Note: the PDK is modified. The flow below ran on ASAP7 with modified .lib files, in which the cells' delays, pin capacitances and power were randomly rescaled. The results are therefore not those of the original ASAP7. The other PDK files (.lef, .gds, wire RC) are unchanged.

--- config.mk ---
export PLATFORM = asap7
export DESIGN_NAME = screen_image_painter
export DESIGN_NICKNAME = d
export VERILOG_FILES = /design/src/rtl/screen_image_painter.sv
export SDC_FILE = /design/constraint.sdc
export NUM_CORES = 1
export LEC_CHECK = 0
export BUFFER_PORTS_ARGS = -buffer_cell BUFx2_ASAP7_75t_R
export CAP_MARGIN = 25
export CORE_MARGIN = 2.5
export CORE_UTILIZATION = 40
export CORNER = TC
export DETAILED_ROUTE_END_ITERATION = 16
export HOLD_SLACK_MARGIN = 8.0
export PLACE_DENSITY = 0.59
export SLEW_MARGIN = 20
export SYNTH_ARGS = -nofsm -noshare
export SYNTH_HDL_FRONTEND = slang
export SYNTH_SLANG_ARGS = --single-unit
export TC_NLDM_LIB_FILES = /design/modified/asap7sc7p5t_AO_RVT_TT_nldm_211120.lib /design/modified/asap7sc7p5t_INVBUF_RVT_TT_nldm_220122.lib /design/modified/asap7sc7p5t_OA_RVT_TT_nldm_211120.lib /design/modified/asap7sc7p5t_SIMPLE_RVT_TT_nldm_211120.lib /design/modified/asap7sc7p5t_SEQ_RVT_TT_nldm_220123.lib
--- constraint.sdc ---
# times in ps, capacitances in fF
create_clock -name clk -period 890 [get_ports clk]
set_input_delay 89 -clock clk [delete_from_list [all_inputs] [get_ports clk]]
set_output_delay 89 -clock clk [all_outputs]
set_load 1 [all_outputs]
--- src/rtl/screen_image_painter.sv ---
// screen_image_painter
// Streams an IMG_W x IMG_H image out of a fixed-latency ROM into a framebuffer.
// ROM reads are issued ahead of the framebuffer writes. A small skid FIFO
// absorbs framebuffer back-pressure, so a stalled write never loses a pixel.
// After the first full frame, a fresh key press or an optional timeout
// raises a one-cycle request to leave the screen.

`ifndef DISP_ADDR_WIDTH
`define DISP_ADDR_WIDTH 17
`endif

module screen_image_painter #(
    parameter int  IMG_W       = 320,
    parameter int  IMG_H       = 240,
    parameter int  PIX_W       = 12,
    parameter int  ROM_LAT     = 1,
    parameter int  KEYS        = 26,
    parameter int  CONTINUOUS  = 1,
    parameter int  TIMEOUT_CYC = 0,
    parameter int  AUTO_START  = 1,
    localparam int NPIX        = IMG_W * IMG_H,
    localparam int AW          = $clog2(NPIX)
) (
    input  logic                        clk,
    input  logic                        reset_n,
    input  logic                        start,
    input  logic [KEYS-1:0]             key_status,
    input  logic                        fb_ready,
    output logic [AW-1:0]               rom_addr,
    input  logic [PIX_W-1:0]            rom_data,
    output logic                        fb_we,
    output logic [`DISP_ADDR_WIDTH-1:0] fb_addr,
    output logic [31:0]                 fb_wdata,
    output logic                        busy,
    output logic                        frame_done,
    output logic                        screen_done
);

    localparam int              FBW       = `DISP_ADDR_WIDTH;
    localparam int              DEPTH     = ROM_LAT + 1;
    localparam int              PTRW      = $clog2(DEPTH);
    localparam int              CNTW      = $clog2(DEPTH + 1);
    localparam logic [AW-1:0]   LAST_ADDR = AW'(NPIX - 1);
    localparam logic [PTRW-1:0] LAST_PTR  = PTRW'(DEPTH - 1);

    typedef enum logic [1:0] {
        ST_IDLE  = 2'd0,
        ST_PAINT = 2'd1,
        ST_HOLD  = 2'd2
    } state_t;

    state_t             r_state;
    state_t             w_state_next;

    // read issue side
    logic [AW-1:0]      r_rom_addr;
    logic               r_issue_done;
    logic [ROM_LAT-1:0] r_pipe_vld;
    logic [AW-1:0]      r_pipe_addr [ROM_LAT];

    // skid FIFO
    logic [AW-1:0]      r_fifo_addr [DEPTH];
    logic [PIX_W-1:0]   r_fifo_data [DEPTH];
    logic [PTRW-1:0]    r_wr_ptr;
    logic [PTRW-1:0]    r_rd_ptr;
    logic [CNTW-1:0]    r_fifo_cnt;

    // leave-screen logic
    logic [KEYS-1:0]    r_key_prev;
    logic               r_armed;
    logic               r_painted;

    logic               w_fifo_nempty;
    logic               w_pop;
    logic               w_capture;
    logic               w_issue;
    logic               w_last_wr;
    logic               w_key_edge;
    logic               w_key_hit;
    logic               w_timeout_hit;
    logic               w_screen_done;
    logic [CNTW-1:0]    w_inflight;
    logic [CNTW:0]      w_outstanding;

    // Count ROM reads still travelling through the latency pipeline.
    always_comb begin
        w_inflight = '0;
        for (int i = 0; i < ROM_LAT; i++) begin
            w_inflight = w_inflight + CNTW'(r_pipe_vld[i]);
        end
    end

    // The entry popped this cycle frees its slot. Crediting it keeps one
    // write per cycle with fb_ready high, and capacity is never exceeded.
    assign w_outstanding = {1'b0, w_inflight} + {1'b0, r_fifo_cnt} - (CNTW + 1)'(w_pop);
    assign w_issue       = (r_state == ST_PAINT) && !r_issue_done && !start &&
                           (w_outstanding < (CNTW + 1)'(DEPTH));
    assign w_capture     = r_pipe_vld[ROM_LAT-1];

    assign w_fifo_nempty = (r_fifo_cnt != '0);
    assign w_pop         = w_fifo_nempty & fb_ready;
    assign w_last_wr     = w_pop && (r_fifo_addr[r_rd_ptr] == LAST_ADDR);

    assign rom_addr      = r_rom_addr;
    assign fb_we         = w_fifo_nempty;
    assign fb_addr       = w_fifo_nempty ? FBW'(r_fifo_addr[r_rd_ptr]) : '0;
    assign fb_wdata      = w_fifo_nempty ? 32'(r_fifo_data[r_rd_ptr]) : '0;
    assign busy          = (r_state == ST_PAINT);
    assign frame_done    = w_last_wr;

    // State register.
    always_ff @(posedge clk or negedge reset_n) begin
        if (!reset_n) begin
            r_state <= ST_IDLE;
        end else begin
            r_state <= w_state_next;
        end
    end

    // Next-state logic; start always (re)enters PAINT from any state.
    always_comb begin
        w_state_next = r_state;
        case (r_state)
            ST_IDLE: begin
                if (start || (AUTO_START != 0)) begin
                    w_state_next = ST_PAINT;
                end
            end
            ST_PAINT: begin
                if (!start && w_last_wr && (CONTINUOUS == 0)) begin
                    w_state_next = ST_HOLD;
                end
            end
            ST_HOLD: begin
                if (start) begin
                    w_state_next = ST_PAINT;
                end
            end
            default: w_state_next = ST_IDLE;
        endcase
    end

    // ROM address counter: one step per issued read. It wraps in continuous mode
    // and stops after the last pixel in single-frame mode.
    always_ff @(posedge clk or negedge reset_n) begin
        if (!reset_n) begin
            r_rom_addr   <= '0;
            r_issue_done <= 1'b0;
        end else if (start) begin
            r_rom_addr   <= '0;
            r_issue_done <= 1'b0;
        end else if (w_issue) begin
            if (r_rom_addr == LAST_ADDR) begin
                r_rom_addr   <= '0;
                r_issue_done <= (CONTINUOUS == 0);
            end else begin
                r_rom_addr   <= r_rom_addr + 1'b1;
            end
        end
    end

    // Latency pipeline: tags each read with its address. The tag reaches the
    // last stage in the same cycle the ROM presents the data. start drops it all.
    always_ff @(posedge clk or negedge reset_n) begin
        if (!reset_n) begin
            r_pipe_vld <= '0;
            for (int i = 0; i < ROM_LAT; i++) begin
                r_pipe_addr[i] <= '0;
            end
        end else begin
            r_pipe_vld[0]  <= w_issue;
            r_pipe_addr[0] <= r_rom_addr;
            for (int i = 1; i < ROM_LAT; i++) begin
                r_pipe_vld[i]  <= start ? 1'b0 : r_pipe_vld[i-1];
                r_pipe_addr[i] <= r_pipe_addr[i-1];
            end
        end
    end

    // FIFO pointers and occupancy. start empties the FIFO, which drops fb_we on the next cycle.
    always_ff @(posedge clk or negedge reset_n) begin
        if (!reset_n) begin
            r_wr_ptr   <= '0;
            r_rd_ptr   <= '0;
            r_fifo_cnt <= '0;
        end else if (start) begin
            r_wr_ptr   <= '0;
            r_rd_ptr   <= '0;
            r_fifo_cnt <= '0;
        end else begin
            if (w_capture) begin
                r_wr_ptr <= (r_wr_ptr == LAST_PTR) ? '0 : r_wr_ptr + 1'b1;
            end
            if (w_pop) begin
                r_rd_ptr <= (r_rd_ptr == LAST_PTR) ? '0 : r_rd_ptr + 1'b1;
            end
            r_fifo_cnt <= r_fifo_cnt + CNTW'(w_capture) - CNTW'(w_pop);
        end
    end

    // FIFO storage. The head entry stays put while the framebuffer stalls.
    always_ff @(posedge clk) begin
        if (w_capture) begin
            r_fifo_addr[r_wr_ptr] <= r_pipe_addr[ROM_LAT-1];
            r_fifo_data[r_wr_ptr] <= rom_data;
        end
    end

    assign w_key_edge    = |(key_status & ~r_key_prev);
    assign w_key_hit     = r_armed & w_key_edge;
    assign w_screen_done = w_key_hit | w_timeout_hit;
    assign screen_done   = w_screen_done;

    // Key history and arming. A new request needs all keys released after
    // the first frame, and the arm is consumed by each request.
    always_ff @(posedge clk or negedge reset_n) begin
        if (!reset_n) begin
            r_key_prev <= '0;
            r_armed    <= 1'b0;
            r_painted  <= 1'b0;
        end else begin
            r_key_prev <= key_status;
            if (w_last_wr) begin
                r_painted <= 1'b1;
            end
            if (w_screen_done) begin
                r_armed <= 1'b0;
            end else if (r_painted && (key_status == '0)) begin
                r_armed <= 1'b1;
            end
        end
    end

    generate
        if (TIMEOUT_CYC > 0) begin : g_timer
            localparam int TW = $clog2(TIMEOUT_CYC + 1);
            logic [TW-1:0] r_timer;
            logic          r_timer_run;

            // Timeout counter: starts on the first completed frame, reads k on
            // the k-th cycle after it, and stops at the first leave request.
            always_ff @(posedge clk or negedge reset_n) begin
                if (!reset_n) begin
                    r_timer     <= '0;
                    r_timer_run <= 1'b0;
                end else if (w_last_wr && !r_painted) begin
                    r_timer     <= TW'(1);
                    r_timer_run <= 1'b1;
                end else if (r_timer_run) begin
                    if (w_screen_done) begin
                        r_timer_run <= 1'b0;
                    end else begin
                        r_timer <= r_timer + 1'b1;
                    end
                end
            end

            assign w_timeout_hit = r_timer_run && (r_timer == TW'(TIMEOUT_CYC));
        end else begin : g_no_timer
            assign w_timeout_hit = 1'b0;
        end
    endgenerate

endmodule

--- asap7_excerpts/config.mk ---
# Some lines of asap7/config.mk
# The design's config.mk overrides what is set with ?=.
export DONT_USE_CELLS          = *x1p*_ASAP7* *xp*_ASAP7*
export DONT_USE_CELLS          += SDF* ICG*
export MIN_ROUTING_LAYER       ?= M2
export MIN_CLK_ROUTING_LAYER   ?= M4
export MAX_ROUTING_LAYER       ?= M7
--- asap7_excerpts/tech.lef ---
# Some lines of asap7/lef/asap7_tech_1x_201209.lef
LAYER M1
  TYPE ROUTING ;
  DIRECTION VERTICAL ;
  PITCH 0.036 ;
  WIDTH 0.018 ;
END M1
LAYER M2
  TYPE ROUTING ;
  DIRECTION HORIZONTAL ;
  WIDTH 0.018 ;
  PITCH 0.045 0.036 ;
END M2
LAYER M3
  TYPE ROUTING ;
  DIRECTION VERTICAL ;
  PITCH 0.036 ;
  WIDTH 0.018 ;
END M3
LAYER M4
  TYPE ROUTING ;
  DIRECTION HORIZONTAL ;
  PITCH 0.048 ;
  WIDTH 0.024 ;
END M4
LAYER M5
  TYPE ROUTING ;
  DIRECTION VERTICAL ;
  PITCH 0.048 ;
  WIDTH 0.024 ;
END M5
LAYER M6
  TYPE ROUTING ;
  DIRECTION HORIZONTAL ;
  PITCH 0.064 ;
  WIDTH 0.032 ;
END M6
LAYER M7
  TYPE ROUTING ;
  DIRECTION VERTICAL ;
  PITCH 0.064 ;
  WIDTH 0.032 ;
  TYPE ROUTING ;
  DIRECTION VERTICAL ;
END M7
# Some lines of asap7/lef/asap7sc7p5t_28_R_1x_220121a.lef
SITE asap7sc7p5t
  CLASS CORE ;
  SIZE 0.054 BY 0.270 ;
END asap7sc7p5t
--- asap7_excerpts/setRC.tcl ---
# Some lines of asap7/setRC.tcl
# kohm/um and fF/um, for estimates until the routed wires are extracted.
set_layer_rc -layer M2 -resistance 4.62311E-02 -capacitance 1.84542E-01
set_layer_rc -layer M3 -resistance 3.63251E-02 -capacitance 1.53955E-01
set_layer_rc -layer M4 -resistance 2.03083E-02 -capacitance 1.89434E-01
set_layer_rc -layer M5 -resistance 1.93005E-02 -capacitance 1.71593E-01
set_layer_rc -layer M6 -resistance 1.18619E-02 -capacitance 1.76146E-01
set_layer_rc -layer M7 -resistance 1.25311E-02 -capacitance 1.47030E-01
set_wire_rc -signal -resistance 3.23151E-02 -capacitance 1.73323E-01
set_wire_rc -clock -resistance 5.13971E-02 -capacitance 1.44549E-01
--- asap7_excerpts/modified/cells.lib ---
/* modified .lib: these are not the original PDK's values */
/* Excerpt of the modified library that the flow read. Cells: for some kinds of gate, the type with
   the most total area after synthesis of run 1. It also covers part of the worst setup path after
   synthesis of run 1. Delay tables are given for some arcs of that path, cut to the rows and
   columns near its slews and loads. Further tables are examples, with their first few index points
   only. All files have the units and conditions of the first. Other cells, attributes and tables
   are omitted. */
/* /design/modified/asap7sc7p5t_AO_RVT_TT_nldm_211120.lib (modified) */
library (asap7sc7p5t_AO_RVT_TT_nldm_211120) {
  delay_model : table_lookup;
  capacitive_load_unit (1,ff);
  leakage_power_unit : "1pW";
  time_unit : "1ps";
  voltage_unit : "1V";
  input_threshold_pct_fall : 50;
  input_threshold_pct_rise : 50;
  nom_voltage : 0.7;
  output_threshold_pct_fall : 50;
  output_threshold_pct_rise : 50;
  slew_lower_threshold_pct_fall : 10;
  slew_lower_threshold_pct_rise : 10;
  slew_upper_threshold_pct_fall : 90;
  slew_upper_threshold_pct_rise : 90;
  lu_table_template (delay_template_7x7_x1) {
    variable_1 : input_net_transition;
    variable_2 : total_output_net_capacitance;
  }
  cell (AO21x1_ASAP7_75t_R) {
    area : 0.08748;
    leakage_power () {
      value : 195.346;
    }
    pin (Y) {
      direction : output;
      function : "(A1 * A2) + (B)";
      timing () {
        related_pin : "A1";
        timing_sense : positive_unate;
        timing_type : combinational;
        cell_rise (delay_template_7x7_x1) {
          index_1 ("5, 10, 20");
          index_2 ("0.72, 1.44");
          values ( \
            "14.3042, 17.1118", \
            "15.2547, 18.0609", \
            "17.0006, 19.8098" \
          );
        }
      }
    }
    pin (A1) {
      direction : input;
      capacitance : 0.717272;
    }
    pin (A2) {
      direction : input;
      capacitance : 0.735326;
    }
    pin (B) {
      direction : input;
      capacitance : 0.736251;
    }
  }
}
/* /design/modified/asap7sc7p5t_INVBUF_RVT_TT_nldm_220122.lib (modified) */
library (asap7sc7p5t_INVBUF_RVT_TT_nldm_211120) {
  lu_table_template (delay_template_7x7_x1) {
    variable_1 : input_net_transition;
    variable_2 : total_output_net_capacitance;
  }
  cell (BUFx2_ASAP7_75t_R) {
    area : 0.0729;
    leakage_power () {
      value : 174.625;
    }
    pin (Y) {
      direction : output;
      function : "A";
      timing () {
        related_pin : "A";
        timing_sense : positive_unate;
        timing_type : combinational;
        cell_rise (delay_template_7x7_x1) {
          index_1 ("20, 40, 80, 160");
          index_2 ("2.88, 5.76, 11.52");
          values ( \
            "40.0586, 49.5101, 67.5726", \
            "48.7328, 58.283, 76.4227", \
            "60.4262, 70.0456, 88.2828", \
            "76.0976, 85.8744, 104.155" \
          );
        }
      }
    }
    pin (A) {
      direction : input;
      capacitance : 0.630449;
    }
  }
  cell (INVx1_ASAP7_75t_R) {
    area : 0.04374;
    leakage_power () {
      value : 107.433;
    }
    pin (Y) {
      direction : output;
      function : "!A";
      timing () {
        related_pin : "A";
        timing_sense : negative_unate;
        timing_type : combinational;
        cell_rise (delay_template_7x7_x1) {
          index_1 ("5, 10");
          index_2 ("0.72, 1.44, 2.88");
          values ( \
            "6.76901, 9.64443, 15.264", \
            "8.52537, 11.3836, 16.9666" \
          );
        }
      }
    }
    pin (A) {
      direction : input;
      capacitance : 0.700519;
    }
  }
}
/* /design/modified/asap7sc7p5t_OA_RVT_TT_nldm_211120.lib (modified) */
library (asap7sc7p5t_OA_RVT_TT_nldm_211120) {
  lu_table_template (delay_template_7x7_x1) {
    variable_1 : input_net_transition;
    variable_2 : total_output_net_capacitance;
  }
  power_lut_template (power_template_7x7_x1) {
    variable_1 : input_transition_time;
    variable_2 : total_output_net_capacitance;
  }
  cell (OA211x2_ASAP7_75t_R) {
    area : 0.11664;
    leakage_power () {
      value : 240.838;
    }
    pin (Y) {
      direction : output;
      function : "(A1 * B * C) + (A2 * B * C)";
      timing () {
        related_pin : "A1";
        timing_sense : positive_unate;
        timing_type : combinational;
        cell_rise (delay_template_7x7_x1) {
          index_1 ("20, 40, 80");
          index_2 ("1.44, 2.88");
          values ( \
            "25.0175, 28.4088", \
            "29.7219, 33.127", \
            "36.5988, 40.0663" \
          );
        }
      }
      internal_power () {
        related_pin : "C";
        when : "(!A1 * A2 * B)";
        rise_power (power_template_7x7_x1) {
          index_1 ("5, 10");
          index_2 ("1.44, 2.88");
          values ( \
            "0.122242, 0.126257", \
            "0.120962, 0.125068" \
          );
        }
      }
    }
    pin (A1) {
      direction : input;
      capacitance : 0.63452;
    }
    pin (A2) {
      direction : input;
      capacitance : 0.67198;
    }
    pin (B) {
      direction : input;
      capacitance : 0.511956;
    }
    pin (C) {
      direction : input;
      capacitance : 0.52579;
    }
  }
}
/* /design/modified/asap7sc7p5t_SIMPLE_RVT_TT_nldm_211120.lib (modified) */
library (asap7sc7p5t_SIMPLE_RVT_TT_nldm_211120) {
  lu_table_template (delay_template_7x7_x1) {
    variable_1 : input_net_transition;
    variable_2 : total_output_net_capacitance;
  }
  power_lut_template (power_template_7x7_x1) {
    variable_1 : input_transition_time;
    variable_2 : total_output_net_capacitance;
  }
  cell (AND3x1_ASAP7_75t_R) {
    area : 0.08748;
    leakage_power () {
      value : 101.768;
    }
    pin (Y) {
      direction : output;
      function : "(A * B * C)";
      timing () {
        related_pin : "A";
        timing_sense : positive_unate;
        timing_type : combinational;
        cell_rise (delay_template_7x7_x1) {
          index_1 ("5, 10");
          index_2 ("0.72, 1.44");
          values ( \
            "18.1797, 21.319", \
            "19.2552, 22.4338" \
          );
        }
      }
    }
    pin (A) {
      direction : input;
      capacitance : 0.731296;
    }
    pin (B) {
      direction : input;
      capacitance : 0.685739;
    }
    pin (C) {
      direction : input;
      capacitance : 0.68484;
    }
  }
  cell (NAND2x1_ASAP7_75t_R) {
    area : 0.08748;
    leakage_power () {
      value : 170.61;
    }
    pin (Y) {
      direction : output;
      function : "(!A) + (!B)";
      timing () {
        related_pin : "A";
        timing_sense : negative_unate;
        timing_type : combinational;
        cell_rise (delay_template_7x7_x1) {
          index_1 ("5, 10");
          index_2 ("0.72, 1.44, 2.88");
          values ( \
            "15.7732, 20.2788, 29.0667", \
            "18.3806, 23.0341, 31.7926" \
          );
        }
      }
      internal_power () {
        related_pin : "B";
        rise_power (power_template_7x7_x1) {
          index_1 ("5, 10, 20");
          index_2 ("0.72, 1.44");
          values ( \
            "0.118276, 0.122981", \
            "0.113623, 0.117309", \
            "0.10902, 0.111825" \
          );
        }
      }
    }
    pin (A) {
      direction : input;
      capacitance : 1.25753;
    }
    pin (B) {
      direction : input;
      capacitance : 1.25772;
    }
  }
  cell (NOR2x1_ASAP7_75t_R) {
    area : 0.08748;
    leakage_power () {
      value : 179.718;
    }
    pin (Y) {
      direction : output;
      function : "(!A * !B)";
      timing () {
        related_pin : "A";
        timing_sense : negative_unate;
        timing_type : combinational;
        cell_rise (delay_template_7x7_x1) {
          index_1 ("5, 10, 20");
          index_2 ("0.72, 1.44, 2.88");
          values ( \
            "14.8139, 19.2921, 28.1142", \
            "17.2138, 21.7274, 30.5953", \
            "21.0243, 26.0467, 34.9623" \
          );
        }
      }
    }
    pin (A) {
      direction : input;
      capacitance : 1.05143;
    }
    pin (B) {
      direction : input;
      capacitance : 1.06804;
    }
  }
  cell (OR4x1_ASAP7_75t_R) {
    area : 0.10206;
    leakage_power () {
      value : 146.564;
    }
    pin (Y) {
      direction : output;
      function : "(A) + (B) + (C) + (D)";
      timing () {
        related_pin : "A";
        timing_sense : positive_unate;
        timing_type : combinational;
        cell_rise (delay_template_7x7_x1) {
          index_1 ("5, 10, 20");
          index_2 ("0.72, 1.44");
          values ( \
            "14.0364, 17.2247", \
            "15.7991, 18.9723", \
            "18.8306, 22.0057" \
          );
        }
      }
    }
    pin (A) {
      direction : input;
      capacitance : 0.649831;
    }
    pin (B) {
      direction : input;
      capacitance : 0.601522;
    }
    pin (C) {
      direction : input;
      capacitance : 0.597077;
    }
    pin (D) {
      direction : input;
      capacitance : 0.618283;
    }
  }
  cell (TIEHIx1_ASAP7_75t_R) {
    area : 0.04374;
    leakage_power () {
      value : 1.70982;
    }
    pin (H) {
      direction : output;
      function : "1";
    }
  }
  cell (XNOR2x2_ASAP7_75t_R) {
    area : 0.16038;
    leakage_power () {
      value : 333.517;
    }
    pin (Y) {
      direction : output;
      function : "(A * B) + (!A * !B)";
      timing () {
        related_pin : "A";
        timing_sense : positive_unate;
        timing_type : combinational;
        when : "B";
        cell_rise (delay_template_7x7_x1) {
          index_1 ("5, 10");
          index_2 ("1.44, 2.88, 5.76");
          values ( \
            "32.6224, 38.1279, 47.5826", \
            "34.3424, 39.8472, 49.3038" \
          );
        }
      }
    }
    pin (A) {
      direction : input;
      capacitance : 1.18664;
    }
    pin (B) {
      direction : input;
      capacitance : 1.14722;
    }
  }
}
/* /design/modified/asap7sc7p5t_SEQ_RVT_TT_nldm_220123.lib (modified) */
library (asap7sc7p5t_SEQ_RVT_TT_nldm_220123) {
  lu_table_template (delay_template_7x7) {
    variable_1 : input_net_transition;
    variable_2 : total_output_net_capacitance;
  }
  power_lut_template (passive_power_template_7x1) {
    variable_1 : input_transition_time;
  }
  cell (DFFASRHQNx1_ASAP7_75t_R) {
    area : 0.37908;
    leakage_power () {
      value : 499.2;
    }
    pin (QN) {
      direction : output;
      function : "IQN";
      timing () {
        related_pin : "CLK";
        timing_sense : non_unate;
        timing_type : rising_edge;
        cell_rise (delay_template_7x7) {
          index_1 ("5, 10, 20");
          index_2 ("1.44, 2.88");
          values ( \
            "62.1199, 71.5018", \
            "64.0152, 73.4034", \
            "67.7251, 77.1033" \
          );
        }
      }
    }
    pin (CLK) {
      direction : input;
      capacitance : 0.45827;
      internal_power () {
        when : "(!D * !RESETN * !SETN * !QN)";
        rise_power (passive_power_template_7x1) {
          index_1 ("5, 10, 20");
          values ( \
            "0.173559, 0.17167, 0.168498" \
          );
        }
      }
    }
    pin (D) {
      direction : input;
      capacitance : 0.556062;
    }
    pin (RESETN) {
      direction : input;
      capacitance : 0.732392;
    }
    pin (SETN) {
      direction : input;
      capacitance : 1.06866;
    }
    ff (IQN,IQNN) {
      clear : "!SETN";
      clocked_on : "CLK";
      next_state : "!D";
      preset : "!RESETN";
    }
  }
}
(results with the modified .lib)
* Use of the excerpt's cells after synthesis of run 1
Instances and area:
- DFFASRHQNx1 | number 68, area 25.777 um^2
- NAND2x1 | number 53, area 4.636 um^2
- OA211x2 | number 33, area 3.849 um^2
- BUFx2 | number 45, area 3.280 um^2
- AO21x1 | number 29, area 2.537 um^2
- INVx1 | number 54, area 2.362 um^2
- OR4x1 | number 20, area 2.041 um^2
- AND3x1 | number 23, area 2.012 um^2
- NOR2x1 | number 17, area 1.487 um^2
- XNOR2x2 | number 4, area 0.642 um^2
- TIEHIx1 | number 1, area 0.044 um^2
- types not in the excerpt (21) | number 184, area 30.545 um^2
- total | number 531, area 79.213 um^2

* Cell delays on the worst setup path before layout of run 1
Ideal clock, no wire load.
Start of the path: path type reg2out, launch clock arrival 0.0 ps
Arc by arc:
- DFFASRHQNx1 | arc CLK -> QN, edges rise -> rise, input transition 0.0 ps, load capacitance 1.89 fF, cell delay 63.1 ps
- BUFx2 | arc A -> Y, edges rise -> rise, input transition 33.4 ps, load capacitance 6.89 fF, cell delay 58.9 ps
- BUFx2 | arc A -> Y, edges rise -> rise, input transition 53.5 ps, load capacitance 10.81 fF, cell delay 78.2 ps
- BUFx2 | arc A -> Y, edges rise -> rise, input transition 80.3 ps, load capacitance 6.28 fF, cell delay 71.8 ps
- OA211x2 | arc A1 -> Y, edges rise -> rise, input transition 51.4 ps, load capacitance 1.00 fF, cell delay 30.6 ps
At the end point: arrival time 302.7 ps, required time 801.0 ps, slack 498.3 ps

(results with the modified .lib)
==> load_flow_metrics.sql, run 1 <==
INSERT INTO impl_metrics (metric_group, metric, value, unit) VALUES
('yosys', 'yosysSeqAreaShare', '53.89', '%'),
('drt', 'firstDrtPassIters', '4', ''),
('finish', 'syn_to_final_growth', '28.99', '%'),
('power', 'swShare', '34.26', '%'),
('power', 'fraction_of_power_consumed_by_sequential_logic', '35.8', '%'),
('yosys', 'synth_top_cell_by_area', 'DFFASRHQNx1', ''),
('finish', 'drive_above_1_share', '41.15', '%'),
('setup_path', 'worstSetupPathType', 'flop to output port', ''),
('power', 'power.density_cell_area', '3452', 'nW/µm²'),
('setup_path', 'critPathCaptureType', 'output port', ''),
('cts', 'cts-htree-levels', '4', ''),
('drt', 'drt-wirelength-per-cell', '2.091', 'µm'),
('finish', 'final_cell_mix', 'BUFx2 (198), TIEHIx1 (69), DFFASRHQNx1 (68)', ''),
('drt', 'm4RoutedLength', '177', 'µm'),
('drt', 'detail-route-antenna-nets', '0', ''),
('setup_path', 'cp_data_arrival_time', '615', 'ps'),
('sta', 'max_slew.worst_pin.slew', '228.1', 'ps'),
('drt', 'via_count', '5801', ''),
('power', 'total_switching_power', '0.1208', 'mW'),
('global_routing', 'via_count_of_the_first_global_routing_pass', '5444', ''),
('global_routing', 'grt_start_max_net_pins', '47', ''),
('floorplan', 'initial_core_util', '41.13', '%'),
('power', 'vdd_ir_drop_max', '0.001089', 'V'),
('place', 'post-dp-hpwl', '1330', 'µm'),
('power', 'share_of_power_burned_in_the_clock_network', '45.7', '%'),
('drt', 'm3_wirelength', '885', 'µm'),
('yosys', 'synth_top_area_share', '32.54', '%'),
('cts', 'cts_root_buf', 'BUFx4', ''),
('sta', 'finalClockSkew', '8.398', 'ps'),
('yosys', 'main_combinational_cell_family_by_area_after_synthesis', 'compound AO/OA/AOI/OAI gates', ''),
('floorplan', 'rows', '51', ''),
('yosys', 'synth-adder-area-share', '0', '%'),
('floorplan', 'io-pin-count', '112', ''),
('outcome', 'run_status', 'finished, final reports clean', ''),
('floorplan', 'die_height', '19.07', 'µm'),
('yosys', 'synth_top_flop_cell', 'DFFASRHQNx1', ''),
('yosys', 'syn-mean-instance-area', '0.1492', 'µm²'),
('yosys', 'synth-compound-area-share', '18.68', '%'),
('yosys', 'synth-simple-area-share', '18.57', '%'),
('min_path', 'worstHoldPathType', 'primary input to flop', ''),
('finish', 'most_common_cell_after_layout_fill_and_taps_aside', 'BUFx2', ''),
('yosys', 'post_synth_instance_area', '79.21', 'µm²'),
('power', 'combinational_cell_fraction_of_total_power', '18.5', '%'),
('sta', 'maxSlewViolCount', '0', ''),
('drt', 'detail_route.wirelength', '1890', 'µm'),
('setup_path', 'cp_data_required_time', '801', 'ps'),
('yosys', 'synth.yosys.warnings', '1', ''),
('finish', 'antenna-diode-count', '0', ''),
('yosys', 'synth.top_cells.by_area', 'DFFASRHQNx1 (33%), DFFHQNx1 (21%), NAND2x1 (5.9%)', ''),
('place', 'gp_congestion', '0.5554', ''),
('drt', 'drt_first_iter_violations', '144', ''),
('finish', 'post-route-util', '53.05', '%'),
('yosys', 'synthXorXnorAreaFrac', '1.031', '%'),
('drt', 'detail_route.vias_per_cell', '6.417', ''),
('sta', 'max_freq', '1420', 'MHz'),
('setup_path', 'critPathLaunchType', 'flop', ''),
('cts', 'clk_pin_slew_worst_paths', '24', 'ps'),
('floorplan', 'die_w', '19.07', 'µm'),
('cts', 'cts-root-to-sink-buffers', '2', ''),
('drt', 'detailed_route_drc_error_count', '0', ''),
('sta', 'portion_of_the_clock_cycle_consumed_by_the_worst_path_in_the_final_layout', '79.13', '%'),
('finish', 'finalNetCount', '831', ''),
('global_routing', 'globalRouteOverflowTotal', '0', ''),
('yosys', 'synth.distinct_cells', '32', ''),
('sta', 'timing.final.hold_violations', '0', ''),
('cts', 'cts.sink_count', '126', ''),
('run', 'max-cap-violations', '0', ''),
('cts', 'cts_repair_resize_count', '0', ''),
('cts', 'cts_made_buffers', '17', ''),
('power', 'leakage', '120.9', 'nW'),
('sta', 'setup_viol', '0', '');
## critical path, stage by stage (launching register included)
cell and delay, ps:
DFFASRHQNx1 154, BUFx6f 115, OR5x1 63, OA21x2 17, OR4x1 50, NOR2x1 24
BUFx2 39
## final timing paths
| check | from | end | slack (ps) | cells past startpoint |
|---|---|---|---|---|
| min in group asynchronous | reset_n | r_rd_ptr | 31 | 3 |
| setup reg to reg | r_rd_ptr | r_painted | 448 | 5 |
| setup / recovery | r_rd_ptr | frame_done | 186 | 6 |
| hold reg to reg | r_fifo_addr[0][10] | r_fifo_addr[0][10] | 59 | 1 |
| hold / removal | key_status[13] | r_key_prev[13] | 16 | 3 |
| max in group asynchronous | reset_n | r_key_prev[11] | 783 | 3 |
## through the flow
| step | instances | hold WS, ps | worst slack, ps | total power, mW | instance area [µm²] |
|---|---|---|---|---|---|
| 2_1_floorplan | 618 | 57.44 | 498.3 | 0.1733 | 83.02 |
| 3_5_place_dp | 767 | 59.28 | 338.5 | 0.1871 | 89.45 |
| 4_1_cts | 892 | 8.233 | 177.1 | 0.3540 | 101.0 |
| 5_1_grt | 904 | 8.640 | 162.3 | 0.3660 | 102.2 |
| 3_3_place_gp | 767 | 58.93 | 341.9 | 0.1863 | 89.45 |
| 6_report | 904 | 16.43 | 185.7 | 0.3527 | 102.2 |
## repair_timing
| action | 4_1_cts | 5_1_grt |
|---|---|---|
| setup buffers | 0 | 0 |
| hold endpoints to repair | 86 | 10 |
| hold buffers | 93 | 10 |
## logic make-up after synthesis
group	after synthesis
and+or+nand+nor	160
buffers and inverters	104
other	2
xor gates and xnor gates	5
AOI/OAI and AO/OA	134
DFF	126
## Yosys cell counts, drive strengths merged (2+ instances only)
library cell  count
AND2             21
AND3             23
AND5              2
AO21             29
AO22              7
AO221             6
AOI21            19
BUF              49
DFFASRHQN        68
DFFHQN           58
INV              55
NAND2            53
NOR2             17
OA21             29
OA211            33
OAI21             9
OR2               5
OR3               8
OR4              22
OR5               9
XNOR2             5
## sequential cells by signal (all words and copies together) (netlist names), 2 cells and up
name	flops
r_fifo_addr	34
r_key_prev	26
r_fifo_data	24
r_pipe_addr	17
rom_addr	17
r_fifo_cnt	2
## power by group through the flow
stage	Combinational [mW]	Sequential (mW)	Clock, mW
floorplan	0.0469	0.126	0
global placement	0.0568	0.129	0
detailed placement	0.0576	0.130	0
CTS	0.0644	0.126	0.163
global route	0.0697	0.127	0.169
finish	0.0653	0.126	0.161
## layout make-up
| class | instances | area [µm²] | area share (%) |
|---|---|---|---|
| tap | 102 | 2.974 | 2.911 |
| sequential | 126 | 42.69 | 41.78 |
| timing repair buffer | 201 | 15.06 | 14.74 |
| inverter | 55 | 2.420 | 2.369 |
| multi-input combinational | 299 | 30.33 | 29.68 |
| tie | 89 | 3.893 | 3.810 |
| clock buffer | 26 | 4.432 | 4.338 |
| clock inverter | 6 | 0.3791 | 0.3710 |
## routing by layer
layer,global-route usage [%],share of wire [%],vias to the layer above
M7,0,0,-
M6,0,0,0
M2,13.04,37,3176
M1,-,-,2219
M4,2.826,9.4,94
M3,11.80,47,312
M5,2.857,6.2,0
No activity file was read; power rests on OpenSTA's default activity.
==> run 2, diff against run 1 <==
--- a/config.mk
+++ b/config.mk
@@ -12,7 +12,7 @@
 export CORNER = TC
 export DETAILED_ROUTE_END_ITERATION = 16
 export HOLD_SLACK_MARGIN = 8.0
-export PLACE_DENSITY = 0.59
+export PLACE_DENSITY = 0.61
 export SLEW_MARGIN = 20
 export SYNTH_ARGS = -nofsm -noshare
 export SYNTH_HDL_FRONTEND = slang
==> constraint.sdc (replaced) <==
# times in ps, capacitances in fF
create_clock -name clk -period 620 [get_ports clk]
set_input_delay 62 -clock clk [delete_from_list [all_inputs] [get_ports clk]]
set_output_delay 62 -clock clk [all_outputs]
set_load 1 [all_outputs]
(results with the modified .lib)
==> run 2 against run 1 <==
Compared with the run above: register-to-register slack lost 240 ps; flip-flop and latch count did not move; final cell count up 6.6%; sequential power increased by 44%; via count is 5.7% higher; clock skew up 0.92 ps; combinational power increased by 58%; routed wire length up 5.5%; critical path depth shrank 2; core utilization grew 2.5 points; hold slack got worse by 2.0 ps; clock-buffer cell count decreased by 6.
==> load_flow_metrics.sql, run 2 (synthesis results as in run 1) <==
INSERT INTO impl_metrics (metric_group, metric, value, unit) VALUES
('outcome', 'run_status', 'finished, final reports clean', ''),
('power', 'power.density_cell_area', '4982', 'nW/µm²'),
('sta', 'timing.slew.headroom', '33.47', '%'),
('sta', 'max_slew.worst_pin.slew', '212.9', 'ps'),
('power', 'leakage', '127.6', 'nW'),
('finish', 'finalNetCount', '891', ''),
('power', 'power_after_layout', '0.5331', 'mW'),
('power', 'fraction_of_power_consumed_by_sequential_logic', '33.9', '%'),
('setup_path', 'worstSetupPathType', 'flop to output port', ''),
('floorplan', 'placeableCoreArea', '192.6', 'µm²'),
('sta', 'grt_setup_unrepaired', 'false', ''),
('drt', 'detail_route.vias_per_cell', '6.358', ''),
('finish', 'number_of_flip_flops_under_the_largest_register_name', '34', ''),
('finish', 'syn_to_final_growth', '35.08', '%'),
('finish', 'drive_above_1_share', '45.24', '%'),
('sta', 'portion_of_the_clock_cycle_consumed_by_the_worst_path_in_the_final_layout', '94.57', '%'),
('sta', 'period_needed', '586.3', 'ps'),
('floorplan', 'die_w', '19.07', 'µm'),
('finish', 'n_fill_cell', '953', ''),
('global_routing', 'grt_start_max_net_pins', '48', ''),
('power', 'internal_power', '0.3390', 'mW'),
('place', 'post-dp-hpwl', '1361', 'µm'),
('drt', 'detail-route-antenna-nets', '0', ''),
('setup_path', 'reg2reg_slack', '209', 'ps'),
('global_routing', 'via_count_of_the_first_global_routing_pass', '5837', ''),
('sta', 'timing.final.hold_violations', '0', ''),
('global_routing', 'grt_pass1_wl', '3084', 'µm'),
('run', 'max-cap-violations', '0', ''),
('drt', 'drt_first_iter_violations', '191', ''),
('sta', 'finalClockSkew', '9.319', 'ps'),
('global_routing', 'grt.total_usage', '6.656', '%'),
('cts', 'cts.sink_count', '126', ''),
('floorplan', 'io-pin-count', '112', ''),
('finish', 'most_common_cell_after_layout_fill_and_taps_aside', 'BUFx2', ''),
('drt', 'via_count', '6129', ''),
('floorplan', 'die_height', '19.07', 'µm'),
('global_routing', 'globalRouteOverflowTotal', '0', ''),
('cts', 'cts-root-to-sink-buffers', '2', ''),
('drt', 'detailed_route_drc_error_count', '0', ''),
('finish', 'antenna-diode-count', '0', ''),
('place', 'portBuffers', '91', ''),
('power', 'total_switching_power', '0.1940', 'mW'),
('setup_path', 'cp_data_arrival_time', '524', 'ps'),
('cts', 'cts_root_buf', 'BUFx4', ''),
('drt', 'firstDrtPassIters', '4', ''),
('finish', 'biggest_registers_after_layout', 'r_fifo_addr x34, r_key_prev x26, r_fifo_data x24', ''),
('sta', 'setup_total_negative_slack', '0', 'ps'),
('power', 'swShare', '36.39', '%'),
('finish', 'sequential_cell_area', '42.69', 'µm²'),
('cts', 'tritoncts', 'done', ''),
('floorplan', 'rows', '51', ''),
('power', 'combinational_cell_fraction_of_total_power', '19.4', '%'),
('finish', 'multi_input_comb_area', '30.33', 'µm²'),
('cts', 'cts-htree-levels', '4', ''),
('floorplan', 'initial_core_util', '41.13', '%'),
('setup_path', 'cp_data_required_time', '558', 'ps'),
('floorplan', 'floorplan.die_area', '363.7', 'µm²'),
('finish', 'largest-register', 'r_fifo_addr', ''),
('place', 'placed_cells', '770', ''),
('drt', 'detail_route.wirelength', '1994', 'µm'),
('setup_path', 'critPathMaxFanout', '34', ''),
('min_path', 'worstHoldPathType', 'primary input to flop', ''),
('cts', 'clk_pin_slew_worst_paths', '26', 'ps'),
('sta', 'setup_viol', '0', ''),
('finish', 'layout.cells.non_filler', '964', ''),
('setup_path', 'critPathCaptureType', 'output port', ''),
('cts', 'cts_made_buffers', '17', ''),
('sta', 'max_freq', '1706', 'MHz'),
('setup_path', 'critPathLaunchType', 'flop', ''),
('finish', 'final_cell_mix', 'BUFx2 (251), TIEHIx1 (69), DFFASRHQNx1 (68)', ''),
('power', 'share_of_power_burned_in_the_clock_network', '46.6', '%'),
('sta', 'maxSlewViolCount', '0', ''),
('cts', 'clock_latency', '151', 'ps'),
('place', 'gp_congestion', '0.5467', ''),
('drt', 'drt-wirelength-per-cell', '2.068', 'µm'),
('power', 'vdd_ir_drop_max', '0.001596', 'V');
run 2: layer usage:
| layer | vias up | wire length [µm] | GRT usage (%) |
|---|---|---|---|
| M4 | 89 | 204 | 3.072 |
| M3 | 375 | 1000 | 13.51 |
| M5 | 0 | 98 | 2.439 |
| M2 | 3326 | 691 | 13.44 |
| M6 | 0 | 0 | 0 |
| M7 | - | 0 | 0 |
| M1 | 2339 | - | - |
run 2: path summary, 6_finish.rpt:
kind / from / to / depth (start not counted)
worst max-delay path: r_rd_ptr / fb_wdata[6] / 4
worst min-delay path: fb_ready / r_painted / 4
worst max register to register: r_wr_ptr / r_fifo_addr[1][10] / 4
worst min register to register: rom_addr[1] / r_pipe_addr[1] / 1
max in group asynchronous: reset_n / r_key_prev[3] / 4
min in group asynchronous: reset_n / r_pipe_addr[5] / 4
run 2: worst max-delay path, cell delays in order (launching register included):
cell	delay, ps
DFFASRHQNx1	123
BUFx3	122
NAND2x1	58
OA211x2	27
BUFx2	31
run 2: cell type report:
cell class	count	area share (%)
sequential	126	39.90
timing repair buffer	261	18.10
tie	89	3.638
clock inverter	12	1.172
clock buffer	20	3.815
tap	102	2.780
multi-input combinational	299	28.34
inverter	55	2.262
run 2: timing repair:
| item | in CTS | in global routing |
|---|---|---|
| hold buffers | 156 | 5 |
| endpoints found under the setup margin | 18 | 0 |
| hold endpoints to repair | 116 | 5 |
| setup buffers | 1 | 0 |
run 2: through the flow:
stage               util, %  worst slack, ps  area, µm²  hold WS (ps)
floorplan                 -            255.3      83.02         38.72
global route          55.56            11.62      107.0         8.275
finish                55.56            33.68      107.0         14.47
global placement      46.58            155.7      89.71         58.77
CTS                   55.37            33.50      106.6         8.292
detailed placement    46.58            152.6      89.71         59.19
run 2: power groups by stage:
| stage | logic, mW | registers, mW | clock network (mW) |
|---|---|---|---|
| 3_5_place_dp | 0.0827 | 0.186 | 0 |
| 3_3_place_gp | 0.0818 | 0.186 | 0 |
| 5_1_grt | 0.110 | 0.183 | 0.260 |
| 6_report | 0.103 | 0.181 | 0.249 |
| 4_1_cts | 0.102 | 0.181 | 0.252 |
| 2_1_floorplan | 0.0674 | 0.181 | 0 |
==> run 3, diff against run 2 <==
--- a/config.mk
+++ b/config.mk
@@ -7,7 +7,6 @@
 export LEC_CHECK = 0
 export BUFFER_PORTS_ARGS = -buffer_cell BUFx2_ASAP7_75t_R
 export CAP_MARGIN = 25
-export CORE_MARGIN = 2.5
 export CORE_UTILIZATION = 40
 export CORNER = TC
 export DETAILED_ROUTE_END_ITERATION = 16
(results with the modified .lib)
==> run 3 against run 2 <==
Compared with the run above: final cell count shrank 0.93%; first-iteration DRC count down 40%; die area fell by 29%; sequential share of layout area is 0.31 points higher; power is 0.50% lower; flip-flop and latch count unchanged; combinational power hardly changed; critical path depth unchanged; global-route usage rose by 2.0 points; maximum frequency rose by 2.8%; clock skew shrank 1.1 ps; critical endpoint is now fb_wdata[3].
==> load_flow_metrics.sql, run 3 (synthesis results as in run 1) <==
INSERT INTO impl_metrics (metric_group, metric, value, unit) VALUES
('drt', 'detail-route-antenna-nets', '0', ''),
('floorplan', 'floorplan.die_area', '258.3', 'µm²'),
('drt', 'detailed_route_drc_error_count', '0', ''),
('finish', 'number_of_flip_flops_under_the_largest_register_name', '34', ''),
('sta', 'setup_viol', '0', ''),
('floorplan', 'die_height', '16.07', 'µm'),
('sta', 'grt_setup_unrepaired', 'false', ''),
('sta', 'timing.final.hold_violations', '0', ''),
('cts', 'clk_pin_slew_worst_paths', '25', 'ps'),
('global_routing', 'via_count_of_the_first_global_routing_pass', '5860', ''),
('cts', 'cts_root_buf', 'BUFx4', ''),
('drt', 'detail_route.wirelength', '1790', 'µm'),
('sta', 'max_freq', '1753', 'MHz'),
('drt', 'wirelength_m2', '671', 'µm'),
('setup_path', 'critPathMaxFanout', '28', ''),
('setup_path', 'timing.critical_path.slowest_cell_delay', '127', 'ps'),
('sta', 'max_slew.worst_pin.slew', '209.4', 'ps'),
('setup_path', 'worstSetupPathType', 'flop to output port', ''),
('setup_path', 'critPathCaptureType', 'output port', ''),
('cts', 'cts.sink_count', '126', ''),
('finish', 'fin_area', '106.2', 'µm²'),
('sta', 'timing.slew.headroom', '34.55', '%'),
('floorplan', 'die_w', '16.07', 'µm'),
('finish', 'syn_to_final_growth', '34.03', '%'),
('drt', 'firstDrtPassIters', '4', ''),
('power', 'vdd_ir_drop_max', '0.001420', 'V'),
('setup_path', 'cp_slowest_cell', 'DFFASRHQNx1', ''),
('floorplan', 'initial_core_util', '40.97', '%'),
('cts', 'cts-htree-levels', '4', ''),
('drt', 'via_count', '6129', ''),
('drt', 'm3_wirelength', '877', 'µm'),
('setup_path', 'cp_data_required_time', '558', 'ps'),
('global_routing', 'grt_pass1_wl', '2846', 'µm'),
('drt', 'drt-wirelength-per-cell', '1.874', 'µm'),
('place', 'gp_congestion', '0.5664', ''),
('place', 'post-dp-hpwl', '1191', 'µm'),
('setup_path', 'crit_chain', 'BUFx3, NAND2x1, OA211x2, BUFx2', ''),
('finish', 'post-route-util', '54.92', '%'),
('finish', 'largest-register', 'r_fifo_addr', ''),
('setup_path', 'critPathLaunchType', 'flop', ''),
('finish', 'biggest_registers_after_layout', 'r_fifo_addr x34, r_key_prev x26, r_fifo_data x24', ''),
('run', 'max-cap-violations', '0', ''),
('cts', 'tritoncts', 'done', ''),
('cts', 'clock_latency', '151', 'ps'),
('power', 'power.density_cell_area', '4996', 'nW/µm²'),
('drt', 'm4RoutedLength', '154', 'µm'),
('floorplan', 'io-pin-count', '112', ''),
('outcome', 'run_status', 'finished, final reports clean', ''),
('place', 'portBuffers', '91', ''),
('global_routing', 'grt_start_max_net_pins', '41', ''),
('global_routing', 'grt.total_usage', '8.634', '%'),
('min_path', 'worstHoldPathType', 'primary input to flop', ''),
('finish', 'antenna-diode-count', '0', ''),
('global_routing', 'globalRouteOverflowTotal', '0', ''),
('drt', 'drt_first_iter_violations', '115', ''),
('finish', 'final_cell_mix', 'BUFx2 (246), TIEHIx1 (69), DFFASRHQNx1 (68)', ''),
('sta', 'period_needed', '570.3', 'ps'),
('power', 'leakage', '126.0', 'nW'),
('cts', 'cts_made_buffers', '17', ''),
('sta', 'hold-worst-slack', '12.29', 'ps'),
('place', 'detailed_place.area', '89.65', 'µm²'),
('finish', 'drive_above_1_share', '44.67', '%'),
('floorplan', 'placeableCoreArea', '193.3', 'µm²'),
('floorplan', 'rows', '51', ''),
('sta', 'finalClockSkew', '8.214', 'ps'),
('finish', 'most_common_cell_after_layout_fill_and_taps_aside', 'BUFx2', ''),
('sta', 'maxSlewViolCount', '0', ''),
('drt', 'detail_route.vias_per_cell', '6.418', ''),
('sta', 'portion_of_the_clock_cycle_consumed_by_the_worst_path_in_the_final_layout', '91.99', '%'),
('cts', 'cts-root-to-sink-buffers', '2', ''),
('setup_path', 'cp_data_arrival_time', '508', 'ps'),
('sta', 'setup_total_negative_slack', '0', 'ps'),
('power', 'power_after_layout', '0.5305', 'mW'),
('finish', 'finalNetCount', '883', '');
[run 3: changes by cell type in the layout (fill, tap and decap cells not counted), sizes merged]
cell | previous run | this run
INV | 66 | 59
BUF | 281 | 280
CKINVDC | 1 | 0
[run 3: per-stage QoR]
stage,worst slack [ps],std cells
2_1_floorplan,255.3,618
3_3_place_gp,167.6,770
3_5_place_dp,160.6,770
4_1_cts,0.1485,945
5_1_grt,28.37,955
6_report,49.69,955
[run 3: what timing repair did]
action | 4_1_cts | 5_1_grt
setup endpoints to repair | 0 | 15
setup buffers | 0 | 1
hold buffers | 144 | 9
hold endpoints to repair | 109 | 9
[run 3: worst paths after layout]
path,startpoint,end,slack (ps),cells after the start
worst max-delay path,r_rd_ptr,fb_wdata[3],50,4
worst min-delay path,rom_data[2],r_fifo_data[1][2],12,5
worst max register to register,r_wr_ptr,r_fifo_addr[1][10],186,4
worst min register to register,rom_addr[1],r_pipe_addr[1],58,1
max in group asynchronous,reset_n,rom_addr[3],550,4
min in group asynchronous,reset_n,r_key_prev[15],13,4
[run 3: power breakdown]
| part | internal (mW) | switching, mW | total [mW] |
|---|---|---|---|
| Sequential | 0.157 | 0.0235 | 0.181 |
| Clock | 0.148 | 0.0985 | 0.247 |
| Combinational | 0.0466 | 0.0567 | 0.103 |
| Total | 0.352 | 0.179 | 0.530 |
[run 3: metal layers]
| metal | vias up | share of wire, % | track usage, % |
|---|---|---|---|
| M1 | 2322 | - | - |
| M2 | 3388 | 37 | 18.81 |
| M3 | 327 | 49 | 17.01 |
| M4 | 92 | 8.6 | 3.102 |
| M5 | 0 | 4.9 | 3.532 |
| M6 | 0 | 0 | 0 |
| M7 | - | 0 | 0 |
[run 3: critical path, delay by kind of cell (launching register included)]
| family | cells | cell delay (ps) |
|---|---|---|
| DFF | 1 | 127 |
| AOI/OAI and AO/OA | 1 | 27 |
| buffers and inverters | 2 | 146 |
| and+or+nand+nor | 1 | 52 |
[run 3: cell type report]
| type | count | area, µm² |
|---|---|---|
| clock buffers | 27 | 4.826 |
| clock inverters | 4 | 0.2916 |
| fillers | 986 | 87.16 |
| inverters | 55 | 2.420 |
| multi-input cells | 299 | 30.33 |
| flip-flops and latches | 126 | 42.69 |
| well taps | 102 | 2.974 |
| tie cells | 89 | 3.893 |
| repair buffers | 253 | 18.75 |
